$ cat src/rtl/gray_sync_decoder.sv
// Gray-count synchronizer and decoder: brings a foreign-domain gray count into clk_i,
// converts it to binary and reports forward distance. Optional step checker: GRAY_SYNC_DECODER_ERRCHK_EN.
module gray_sync_decoder #(
   parameter int WIDTH       = 8,
   parameter int SYNC_STAGES = 2
) (
   input  logic             clk_i,
   input  logic             rstn_i,
   input  logic [WIDTH-1:0] gray_i,
   input  logic             en_i,
   input  logic             clr_i,
   output logic [WIDTH-1:0] bin_o,
   output logic [WIDTH-1:0] delta_o,
   output logic             adv_o,
   output logic             err_o,
   output logic             err_sticky_o
);

   if (SYNC_STAGES < 2 || SYNC_STAGES > 4) begin : g_bad_stages
      $error("gray_sync_decoder: SYNC_STAGES must be 2..4");
   end

   logic [WIDTH-1:0] sync_q [SYNC_STAGES];
   logic [WIDTH-1:0] gray_sync;
   logic [WIDTH-1:0] bin_d, bin_q;
   logic [WIDTH-1:0] delta_d, delta_q;
   logic             adv_d, adv_q;
   logic [WIDTH-1:0] dec_bin;

   always_ff @(posedge clk_i or negedge rstn_i) begin
      if (!rstn_i) begin
         for (int i = 0; i < SYNC_STAGES; i++) sync_q[i] <= '0;
      end else begin
         sync_q[0] <= gray_i;
         for (int i = 1; i < SYNC_STAGES; i++) sync_q[i] <= sync_q[i-1];
      end
   end

   assign gray_sync = sync_q[SYNC_STAGES-1];

   always_comb begin
      dec_bin = '0;
      dec_bin[WIDTH-1] = gray_sync[WIDTH-1];
      for (int k = WIDTH-2; k >= 0; k--) dec_bin[k] = dec_bin[k+1] ^ gray_sync[k];
   end

   // Steps missed while disabled accumulate naturally: distance is always against the held bin_q.
   always_comb begin
      bin_d   = bin_q;
      delta_d = delta_q;
      adv_d   = 1'b0;
      if (en_i) begin
         bin_d   = dec_bin;
         delta_d = dec_bin - bin_q;
         adv_d   = (dec_bin != bin_q);
      end
   end

   always_ff @(posedge clk_i or negedge rstn_i) begin
      if (!rstn_i) begin
         bin_q   <= '0;
         delta_q <= '0;
         adv_q   <= 1'b0;
      end else begin
         bin_q   <= bin_d;
         delta_q <= delta_d;
         adv_q   <= adv_d;
      end
   end

   assign bin_o   = bin_q;
   assign delta_o = delta_q;
   assign adv_o   = adv_q;

`ifdef GRAY_SYNC_DECODER_ERRCHK_EN
   logic [WIDTH-1:0] prev_gray_q;
   logic [WIDTH-1:0] gray_diff;
   logic             err_d, err_q;
   logic             sticky_d, sticky_q;

   // More than one bit set <=> clearing the lowest set bit leaves something behind.
   assign gray_diff = gray_sync ^ prev_gray_q;
   assign err_d     = ((gray_diff & (gray_diff - 1'b1)) != '0);
   assign sticky_d  = err_q | (sticky_q & ~clr_i);

   always_ff @(posedge clk_i or negedge rstn_i) begin
      if (!rstn_i) begin
         prev_gray_q <= '0;
         err_q       <= 1'b0;
         sticky_q    <= 1'b0;
      end else begin
         prev_gray_q <= gray_sync;
         err_q       <= err_d;
         sticky_q    <= sticky_d;
      end
   end

   assign err_o        = err_q;
   assign err_sticky_o = sticky_q;
`else
   logic unused_clr;
   assign unused_clr   = clr_i;
   assign err_o        = 1'b0;
   assign err_sticky_o = 1'b0;
`endif

endmodule

$ cat config.mk
export PLATFORM = ihp-sg13g2
export DESIGN_NAME = gray_sync_decoder
export DESIGN_NICKNAME = d
export VERILOG_FILES = /design/src/rtl/gray_sync_decoder.sv
export SDC_FILE = /design/constraint.sdc
export NUM_CORES = 1
export LEC_CHECK = 0
export BUFFER_PORTS_ARGS = -buffer_cell sg13g2_buf_2
export CAP_MARGIN = 20
export CORE_ASPECT_RATIO = 1.1
export CORE_UTILIZATION = 59
export DETAILED_ROUTE_END_ITERATION = 10
export PLACE_DENSITY = 0.87
export SYNTH_ARGS = -nofsm -noshare
export SYNTH_HDL_FRONTEND = slang
export SYNTH_SLANG_ARGS = --single-unit
export TNS_END_PERCENT = 50
$ cat constraint.sdc
create_clock -name clk_i -period 2.59 [get_ports clk_i]
set_input_delay 0.518 -clock clk_i [delete_from_list [all_inputs] [get_ports clk_i]]
set_output_delay 0.518 -clock clk_i [all_outputs]
set_load 0.05 [all_outputs]
$ cat ihp-sg13g2_excerpts/config.mk
# Some lines of ihp-sg13g2/config.mk
# A value set with ?= is a default, which the design's own settings replace.
export DONT_USE_CELLS += \
sg13g2_lgcp_1 \
sg13g2_sighold \
sg13g2_slgcp_1 \
sg13g2_dfrbp_2
export MIN_ROUTING_LAYER    ?= Metal2
export MAX_ROUTING_LAYER    ?= Metal5
$ cat ihp-sg13g2_excerpts/tech.lef
# Some lines of ihp-sg13g2/lef/sg13g2_tech.lef
LAYER Metal2
  TYPE ROUTING ;
  DIRECTION VERTICAL ;
  PITCH 0.48 ;
  WIDTH 0.20 ;
END Metal2
LAYER Metal3
  TYPE ROUTING ;
  DIRECTION HORIZONTAL ;
  PITCH 0.42 ;
  WIDTH 0.20 ;
END Metal3
LAYER Metal4
  TYPE ROUTING ;
  DIRECTION VERTICAL ;
  PITCH 0.48 ;
  WIDTH 0.20 ;
END Metal4
LAYER Metal5
  TYPE ROUTING ;
  DIRECTION HORIZONTAL ;
  PITCH 0.42 ;
  WIDTH 0.20 ;
END Metal5
# Some lines of ihp-sg13g2/lef/sg13g2_stdcell.lef
SITE CoreSite
  CLASS CORE ;
  SIZE 0.48 BY 3.78 ;
END CoreSite
$ cat ihp-sg13g2_excerpts/setRC.tcl
# Some lines of ihp-sg13g2/setRC.tcl
# kohm/um and pF/um, for estimates until the routed wires are extracted.
set_layer_rc -layer Metal2 -resistance 2.53519E-03 -capacitance 1.69121E-04
set_layer_rc -layer Metal3 -resistance 1.54329E-03 -capacitance 1.82832E-04
set_layer_rc -layer Metal4 -resistance 6.31424E-04 -capacitance 1.66454E-04
set_layer_rc -layer Metal5 -resistance 6.84051E-04 -capacitance 8.57431E-05
set_wire_rc -signal -resistance 2.07259E-03 -capacitance 1.73072E-04
set_wire_rc -clock -resistance 2.48603E-03 -capacitance 1.44812E-04
$ cat ihp-sg13g2_excerpts/cells.lib
/* An excerpt, not the whole library; the values are those that the flow read. Cells: for some kinds
   of gate, the type with the most total area after synthesis of run 1. It also covers part of the
   worst setup path after layout of run 1. Delay tables are given for some arcs of that path, cut to
   the rows and columns near its slews and loads. Further tables are examples, with their first few
   index points only. Everything else is left out. */
/* ihp-sg13g2/lib/sg13g2_stdcell_typ_1p20V_25C.lib */
library (sg13g2_stdcell_typ_1p20V_25C) {
  delay_model : table_lookup;
  capacitive_load_unit (1,pf);
  leakage_power_unit : "1pW";
  time_unit : "1ns";
  voltage_unit : "1V";
  nom_temperature : 25;
  nom_voltage : 1.2;
  operating_conditions (sg13g2_stdcell_typ_1p20V_25C) {
    process : 1;
    temperature : 25;
    voltage : 1.2;
  }
  power_lut_template (POWER_7x7ds1) {
    variable_1 : input_transition_time;
    variable_2 : total_output_net_capacitance;
  }
  lu_table_template (TIMING_DELAY_7x7ds1) {
    variable_1 : input_net_transition;
    variable_2 : total_output_net_capacitance;
  }
  power_lut_template (passive_POWER_7x1ds1) {
    variable_1 : input_transition_time;
  }
  cell (sg13g2_a21oi_1) {
    area : 9.072;
    pin (Y) {
      direction : "output";
      function : "!((A1*A2)+B1)";
      timing () {
        related_pin : "A2";
        timing_sense : negative_unate;
        timing_type : combinational;
        cell_fall (TIMING_DELAY_7x7ds1) {
          index_1 ("0.0186, 0.0966, 0.174");
          index_2 ("0.001, 0.0234");
          values ( \
            "0.0437264, 0.138243", \
            "0.0725252, 0.175583", \
            "0.0914559, 0.207923" \
          );
        }
      }
    }
    pin (A1) {
      direction : "input";
      capacitance : 0.00301392;
      rise_capacitance : 0.00298592;
      fall_capacitance : 0.00304192;
    }
    pin (A2) {
      direction : "input";
      capacitance : 0.00304949;
      rise_capacitance : 0.00309582;
      fall_capacitance : 0.00300316;
    }
    pin (B1) {
      direction : "input";
      capacitance : 0.00287829;
      rise_capacitance : 0.0029488;
      fall_capacitance : 0.00280779;
    }
  }
  cell (sg13g2_dfrbpq_1) {
    area : 48.9888;
    cell_leakage_power : 510.516;
    pin (Q) {
      direction : "output";
      function : "IQ";
      timing () {
        related_pin : "CLK";
        timing_sense : non_unate;
        timing_type : rising_edge;
        cell_rise (TIMING_DELAY_7x7ds1) {
          index_1 ("0.0186, 0.0966");
          index_2 ("0.001, 0.0234");
          values ( \
            "0.156312, 0.221556", \
            "0.193883, 0.259702" \
          );
        }
      }
    }
    pin (CLK) {
      direction : "input";
      capacitance : 0.00276968;
      rise_capacitance : 0.00296935;
      fall_capacitance : 0.00253673;
      internal_power () {
        rise_power (passive_POWER_7x1ds1) {
          index_1 ("0.0186, 0.0966");
          values ( \
            "0.0110468, 0.0106605" \
          );
        }
      }
    }
    pin (D) {
      direction : "input";
      capacitance : 0.00141962;
      rise_capacitance : 0.00140953;
      fall_capacitance : 0.00142972;
    }
    pin (RESET_B) {
      direction : "input";
      capacitance : 0.00508666;
      rise_capacitance : 0.00509659;
      fall_capacitance : 0.00507838;
    }
    ff (IQ,IQN) {
      clear : "RESET_B'";
      clocked_on : "CLK";
      next_state : "D";
    }
  }
  cell (sg13g2_nor2_1) {
    area : 7.2576;
    cell_leakage_power : 82.9235;
    pin (Y) {
      direction : "output";
      function : "!(A+B)";
    }
    pin (A) {
      direction : "input";
      capacitance : 0.00304068;
      rise_capacitance : 0.00301218;
      fall_capacitance : 0.00306918;
    }
    pin (B) {
      direction : "input";
      capacitance : 0.00291906;
      rise_capacitance : 0.00299277;
      fall_capacitance : 0.00284534;
    }
  }
  cell (sg13g2_nor3_1) {
    area : 9.072;
    pin (Y) {
      direction : "output";
      function : "!(A+B+C)";
      timing () {
        related_pin : "A";
        timing_sense : negative_unate;
        timing_type : combinational;
        cell_rise (TIMING_DELAY_7x7ds1) {
          index_1 ("0.0966, 0.174");
          index_2 ("0.001, 0.0234");
          values ( \
            "0.10234, 0.302984", \
            "0.117871, 0.324683" \
          );
        }
      }
    }
    pin (A) {
      direction : "input";
      capacitance : 0.00301098;
      rise_capacitance : 0.00297013;
      fall_capacitance : 0.00305182;
    }
    pin (B) {
      direction : "input";
      capacitance : 0.00302226;
      rise_capacitance : 0.00301265;
      fall_capacitance : 0.00303188;
    }
    pin (C) {
      direction : "input";
      capacitance : 0.00289876;
      rise_capacitance : 0.00297618;
      fall_capacitance : 0.00282134;
    }
  }
  cell (sg13g2_xnor2_1) {
    area : 14.5152;
    cell_leakage_power : 194.767;
    pin (Y) {
      direction : "output";
      function : "!(A^B)";
      timing () {
        related_pin : "A";
        timing_sense : non_unate;
        timing_type : combinational;
        cell_fall (TIMING_DELAY_7x7ds1) {
          index_1 ("0.3294, 0.6408");
          index_2 ("0.001, 0.0234, 0.039");
          values ( \
            "0.121883, 0.265173, 0.340749", \
            "0.155637, 0.347975, 0.440099" \
          );
        }
      }
      internal_power () {
        related_pin : "B";
        rise_power (POWER_7x7ds1) {
          index_1 ("0.0186, 0.0966");
          index_2 ("0.001, 0.0234");
          values ( \
            "0.00795466, 0.0079216", \
            "0.00761747, 0.00777512" \
          );
        }
      }
    }
    pin (A) {
      direction : "input";
      capacitance : 0.00562179;
      rise_capacitance : 0.00565498;
      fall_capacitance : 0.0055886;
    }
    pin (B) {
      direction : "input";
      capacitance : 0.00508831;
      rise_capacitance : 0.00510961;
      fall_capacitance : 0.00506701;
    }
  }
}
# == Word level (Yosys, flattened, before mapping) ==
# Cells that the tools add are included.
# classes
add_sub_neg,1
n_eq_ne,1
n_mux,1
bitwise,7
# ops
operator,n
8-bit != test,1
8-bit subtractor,1
1-bit bitwise XOR,7
1-bit two-way mux,1
# totals
ff_bits,33
out_inout_bits,19

# == Depth between registers and ports, before layout ==
# Gate-level depths: netlist of run 1.
# logic_depth
depth_word,9
depth_mapped,8
ltp_nobuf,8

# == Worst setup path after synthesis of run 1 ==
# OpenSTA, ideal clock, no wires.
# synth_timing
path_type,register -> register
start,register sync_q (netlist bit gray_sync[7])
end,"register delta_q[2], in the netlist delta_o[2]"
setup_time_ns,0.118
t_arrival_ns,1.585
required_ns,2.472
path_slack_ns,0.887
stages_incl_launch_ff,9
path_buffers,0
path_cell_list,dfrbpq_1 > xnor2_1 > xnor2_1 > xnor2_1 > xnor2_1 > o21ai_1 > a22oi_1 > xnor2_1 > mux2_1
# synth_between
elab_chain_len,8
# synth_rtl
item,line_no,rtl
start: declaration,23,logic [WIDTH-1:0] sync_q [SYNC_STAGES];
1-bit bitwise XOR * (5 in a row),44,for (int k = WIDTH-2; k >= 0; k--) dec_bin[k] = dec_bin[k+1] ^ gray_sync[k];
1-bit bitwise XOR (2 in a row),44,
8-bit subtractor *,54,delta_d = dec_bin - bin_q;
end signal: assignment,66,delta_q <= delta_d;
end: declaration,26,"logic [WIDTH-1:0] delta_d, delta_q;"
# Mark *: on every way between the ends. The rest lies on a longest branch, timed or not.
# A chain may end at the register's enable or synchronous reset.

# == Final worst setup path of run 1 ==
# layout_timing
start,register sync_q (netlist bit gray_sync[7])
end,"register delta_q[5], in the netlist delta_o[5]"
# layout_between
elab_chain_len,8
# layout_rtl
item,line_no
1-bit bitwise XOR * (2 in a row),44
1-bit bitwise XOR (5 in a row),44
8-bit subtractor *,54
# Marks and branches as above.

# == The excerpt's cells in the synthesized netlist of run 1 ==
# synth_cells_by_type
cell_type,n,area_um2
dfrbpq_1,33,1616.6
xnor2_1,20,290.3
nor2_1,17,123.4
a21oi_1,12,108.9
nor3_1,1,9.1
types not in the excerpt (18),73,736.4
all cells,156,2884.7

# == Slew, load and delay along the final worst setup path of run 1 ==
# Loads are pin plus wire capacitance. Wire resistance can move a delay away from a plain table lookup.
# layout_launch
path_type,register -> register
launch_clk_at_ns,0.2199
# layout_arcs
cell_type,pins,edge_in_out,wire_delay_in_ns,input_transition_ns,fanout,load_pF,cell_delay_ns
dfrbpq_1,CLK -> Q,rise -> rise,0.0000,0.0409,4,0.0232,0.2319
xnor2_1,A -> Y,rise -> rise,0.0002,0.1004,4,0.0227,0.2154
xnor2_1,B -> Y,rise -> rise,0.0001,0.2109,7,0.0409,0.3686
xnor2_1,A -> Y,rise -> fall,0.0002,0.3638,5,0.0293,0.3032
a21oi_1,A2 -> Y,fall -> rise,0.0004,0.2197,5,0.0202,0.2400
a22oi_1,A1 -> Y,rise -> fall,0.0001,0.2043,2,0.0100,0.1539
nor3_1,A -> Y,fall -> rise,0.0002,0.1092,3,0.0176,0.2538
xnor2_1,A -> Y,rise -> rise,0.0002,0.2494,1,0.0042,0.1502
a21oi_1,A2 -> Y,rise -> fall,0.0000,0.0880,1,0.0018,0.0731
# layout_path_end
t_arrival_ns,2.2115
required_ns,2.6871
path_slack_ns,0.4756

==> flow_summary.ini, run 1 <==
[setup_path]
path_delay_family = XOR/XNOR gates
critPathRequiredTime_ps = 2690
worst-path-max-fanout = 7
cpMostUsedCell = xnor2_1
start_kind = register
worst_ep_arrival_time_ps = 2210
crit_type = register to register
cpMaxStageDelayCell = xnor2_1
worstPathCellList = xnor2_1 -> xnor2_1 -> xnor2_1 -> a21oi_1 -> a22oi_1 -> nor3_1 -> xnor2_1 -> a21oi_1
path_buf_inv = 0
max_stage_delay_ps = 370
end_kind = register

[cts]
cts_tree = built
clk_pin_slew_ps = 40
root_buffer = buf_4
cts_made_buffers = 9
hold_buffers = 0
cts_sinks = 33
clockBufferDepth = 2
cts_setup_buffers = 0
cts-htree-levels = 3
clk_latency_ps = 220
ctsResizeCount = 0

[routing]
wl_per_cell_um = 21.7
routed_wl_um = 4420
wl_metal3_um = 1810
ant_nets = 0
vias = 1219
drtPass1Iterations = 4
drt_first_iter_violations = 101
wirelength_metal2_um = 2430
routed.top_layer = Metal5
metal4WireLength_um = 154
routed_via_density = 5.98
drc_errors = 0

[cells_and_area]
instances_no_fill = 204
nNetsFinal = 211
drive_above_1_share_pct = 19.1
nFillCells = 217
n_antenna_cell = 0
syn_to_final_growth_pct = 15.6

[place]
place_inst = 188
port_buffers = 27
gp_congestion = 0.465
dp_hpwl_um = 3270

[yosys]
seq_area_frac_synth_pct = 56.0
netlist_area_um2 = 2880
syn_area_per_cell_um2 = 18.5
netlist_instances = 156
yosys_warnings = 1
synth-seq-cells = 33
synth_cell_types = 23

[global_route]
grt_max_degree = 9
grt_pass1_vias = 1210
antenna_found_initial = 0
grt_pass1_wl_um = 7210
grt.total_usage_pct = 6.01
grt_overflow = 0

[die]
fp.dieW_um = 102
initial_utilization_pct = 60.6
core_um2 = 4760
io_pins = 31
num_tap_cells = 0
die_h_um = 108
fp.dieArea_um2 = 11000
rows = 19

[sta]
fin_setup_tns_ps = 0
hold_viol_final = 0
min_period_over_period_pct = 81.6
rsz0062_at_grt = false
setup_viol = 0
fin_skew_ps = 5.22
worst_pin_slew_ps = 364
report.final.slew_viol_count = 0
slew_headroom_pct = 85.5
fmax_mhz = 473
fin_crit_ps = 2110
drv_fanout = 0

[power_and_ir_drop]
p_total_w = 0.00160
ir_drop_mv = 3.75
powerDensity_nw_per_um2 = 479
p_leak_nw = 109

[min_path]
hp-class = register to register

[run]
drv_cap = 0

[run_status]
outcome = complete, no violations
[routing by layer]
metal | GRT usage, % | up-vias
Metal1 | - | 642
Metal5 | 0 | -
Metal3 | 8.46 | 35
Metal2 | 16.6 | 538
Metal4 | 0.0878 | 4
[logic make-up (layout without fill, tap and decap cells)]
| logic type | Yosys count | after routing | synth area share, % |
|---|---|---|---|
| multiplexers | 8 | 8 | 5.22 |
| XOR/XNOR | 23 | 23 | 11.6 |
| buffers and inverters | 13 | 60 | 2.83 |
| AND/OR/NAND/NOR | 51 | 51 | 15.0 |
| other | 1 | 2 | 0.252 |
| flip-flops | 33 | 33 | 56.0 |
| AO/OA/AOI/OAI | 27 | 27 | 9.11 |
[power breakdown]
group | internal, W | switching, W | total (W)
sequential | 0.000804 | 0.0000443 | 0.000848
clock | 0.000135 | 0.000122 | 0.000258
combinational | 0.000178 | 0.000312 | 0.000490
total | 0.00112 | 0.000479 | 0.00160
[cells in the final DEF, fill, tap and decap left out, types with 4 or more instances in the layout]
cell,n
buf_4,9
buf_2,27
nor2_1,17
a21oi_1,12
a22oi_1,6
inv_1,14
buf_1,10
mux2_1,5
o21ai_1,7
nand2_1,12
dfrbpq_1,33
nand3_1,5
xnor2_1,20
nor2b_1,4
[worst reg2reg max path, stage delays in order (launching register included)]
cell      delay, ps
dfrbpq_1        230
xnor2_1         220
xnor2_1         370
xnor2_1         300
a21oi_1         240
a22oi_1         150
nor3_1          250
xnor2_1         150
a21oi_1          70
[final cells by class]
cell class	count	area, um^2	share of cell area [%]
flip-flops and latches	33	1620	48.5
multi-input cells	109	1180	35.4
repair buffers	37	318	9.52
clock buffers	9	131	3.92
clock inverters	7	38.1	1.14
inverters	7	38.1	1.14
tie cells	2	14.5	0.435
[cells in the mapped netlist, drive strengths merged]
library cell | instances | area [um^2]
o21ai | 7 | 63.5
xnor2 | 20 | 290
buf | 6 | 43.5
nand3b | 2 | 25.4
nand2 | 12 | 87.1
and3 | 2 | 25.4
nor2 | 17 | 123
a22oi | 6 | 65.1
xor2 | 3 | 43.5
nand4 | 2 | 21.8
nand3 | 5 | 45.4
mux2 | 8 | 151
tielo | 1 | 7.26
nor3 | 1 | 9.07
dfrbpq | 33 | 1620
a21o | 2 | 25.4
inv | 7 | 38.1
nor4 | 2 | 21.8
nand2b | 1 | 9.07
a21oi | 12 | 109
and2 | 3 | 27.2
nor2b | 4 | 36.3
[final timing paths]
kind / startpoint / end / slack, ps / cells after the start
worst max-delay path: gray_sync[7] / delta_o[5] / 480 / 8
worst min-delay path: sync_q[14] / gray_sync[6] / 190 / 0
worst max register to register: gray_sync[7] / delta_o[5] / 480 / 8
worst min register to register: sync_q[14] / gray_sync[6] / 190 / 0
max in group asynchronous: rstn_i / delta_o[4] / 1560 / 3
min in group asynchronous: rstn_i / gray_sync[7] / 500 / 1
[stage by stage]
step                      instance area [um^2]  util, %  hold WS, ps  setup WS, ps
after floorplan                           2890        -          184           887
after global placement                    3170     66.6          184           636
after detailed placement                  3170     66.6          184           528
after CTS                                 3330     70.1          191           489
after global routing                      3330     70.1          195           243
final                                     3330     70.1          192           476
[state kept, by name (all words and copies together), names as in the netlist]
register	count
adv_o	1
bin_o	8
delta_o	8
gray_sync	8
sync_q	8
Power figures use the tool's default switching activity.
==> run 2: changes to the inputs <==
Settings changed: CORE_UTILIZATION 59 to 55, PLACE_DENSITY 0.87 to 0.82.
Clock period 2.59 ns to 2.04 ns, I/O delays scaled along.
==> run 2 against run 1 <==
- combinational power rose by 27%
- clock skew is 1.4 ps lower
- die area is 4.8% higher
- final cell count is 0.98% higher
- hold slack better by 3.1 ps
- non-clock buffer count rose by 2
- highest routed layer is now Metal4
- sequential cell count stayed put
- register-to-register slack worse by 250 ps
- core utilization fell by 2.2 points
- wire length shrank 2.0%
- largest power group unchanged
==> flow_summary.ini, run 2 (synthesis results as in run 1) <==
[setup_path]
r2r_cells = 9
cpMaxStageDelayCell = nor3_1
ff2ff_setup_slack_ps = 230
path_delay_family = XOR/XNOR gates
worst_ep_arrival_time_ps = 1900
regToRegStartpoint = gray_sync[7]
end_kind = register
path_buf_inv = 1
cpMostUsedCell = xnor2_1
crit_type = register to register
r2r_end = delta_o[5]
start_kind = register
worstPathCellList = xnor2_1 -> xnor2_1 -> buf_1 -> xnor2_1 -> a21oi_1 -> a22oi_1 -> nor3_1 -> xnor2_1 -> a21oi_1
worst-path-max-fanout = 6
max_stage_delay_ps = 250
critPathRequiredTime_ps = 2130

[sta]
worst_pin_slew_ps = 339
setup_viol = 0
drv_fanout = 0
fin_setup_tns_ps = 0
report.final.slew_viol_count = 0
fin_skew_ps = 3.86
fin_crit_ps = 1810
rsz0062_at_grt = false
min_period_over_period_pct = 88.7
slew_headroom_pct = 86.5
fmax_mhz = 552
hold_viol_final = 0

[cts]
clk_pin_slew_ps = 40
cts-htree-levels = 3
root_buffer = buf_4
cts_setup_buffers = 0
hold_buffers = 0
clk_latency_ps = 210
cts_tree = built
cts_sinks = 33
clockBufferDepth = 2
ctsResizeCount = 0
cts_made_buffers = 9

[global_route]
antenna_found_initial = 0
grt_overflow = 0
grt_pass1_vias = 1202
grt.total_usage_pct = 5.81
grt_max_degree = 9
grt_pass1_wl_um = 7360

[die]
die_h_um = 111
rows = 19
io_pins = 31
fp.dieW_um = 104
fp.dieArea_um2 = 11500
num_tap_cells = 0
core_um2 = 4930
initial_utilization_pct = 58.5

[cells_and_area]
drive_above_1_share_pct = 18.9
n_antenna_cell = 0
syn_to_final_growth_pct = 16.1
instances_no_fill = 206
final_cell_mix = 33 x dfrbpq_1, 27 x buf_2, 20 x xnor2_1
nNetsFinal = 213
final_common_cell = dfrbpq_1

[power_and_ir_drop]
powerDensity_nw_per_um2 = 605
p_leak_nw = 116
ir_drop_mv = 6.36

[min_path]
min_from = sync_q[14]
min_to = gray_sync[6]
hp-class = register to register
worstHoldPathCells = 0

[routing]
ant_nets = 0
routed_wl_um = 4330
drc_errors = 0
wl_per_cell_um = 21.0
drtPass1Iterations = 4
drt_first_iter_violations = 112
vias = 1186
routed_via_density = 5.76

[place]
port_buffers = 27
place_inst = 190
dp_hpwl_um = 3350
gp_congestion = 0.468

[run_status]
outcome = complete, no violations

[run]
drv_cap = 0
run 2: changes by cell type in the layout (fill, tap and decap cells not counted):
cell,change
buf_1,+2
run 2: how the worst max path moves through the flow:
stage	from	endpoint	slack, ps	cells after the start
2_1_floorplan	gray_sync[7]	delta_o[2]	340	8
3_3_place_gp	gray_sync[7]	delta_o[6]	300	9
3_5_place_dp	gray_sync[7]	delta_o[6]	250	9
4_1_cts	gray_sync[7]	delta_o[5]	240	9
5_1_grt	gray_sync[7]	delta_o[5]	30	8
6_report	gray_sync[7]	delta_o[5]	230	9
run 2: final cells by class:
type                       count  area, um^2
sequential                    33        1620
fill                         244        1580
multi-input combinational    109        1180
timing repair buffer          39         332
clock buffer                   9         131
clock inverter                 7        38.1
inverter                       7        38.1
tie                            2        14.5
run 2: report_power, final:
group          internal (W)  total [W]  switching, W
Clock              0.000172   0.000326      0.000154
Sequential          0.00102    0.00108     0.0000574
Combinational      0.000227   0.000621      0.000394
Total               0.00142    0.00203      0.000606
run 2: stage by stage:
stage               cell area, um^2  total power (W)  util [%]  hold slack [ps]  setup slack (ps)
finish                         3350          0.00203      67.9              195               230
global route                   3350          0.00214      67.9              198              27.7
CTS                            3350          0.00204      67.9              195               235
detailed placement             3180          0.00171      64.5              184               247
global placement               3180          0.00169      64.5              184               300
floorplan                      2890          0.00154         -              184               337
run 2: layer usage:
layer	up-vias	wire [um]	track usage, %
Metal5	-	0	0
Metal4	0	158	0.0842
Metal3	39	1650	7.47
Metal2	507	2520	16.9
Metal1	640	-	-
run 2: worst reg2reg max path, delay by kind of cell (launching register included):
family                    cells  stage delay (ps)
AOI/OAI and AO/OA             3              330
xor gates and xnor gates      4              710
buffers and inverters         1              170
DFF                           1              230
and+or+nand+nor               1              250
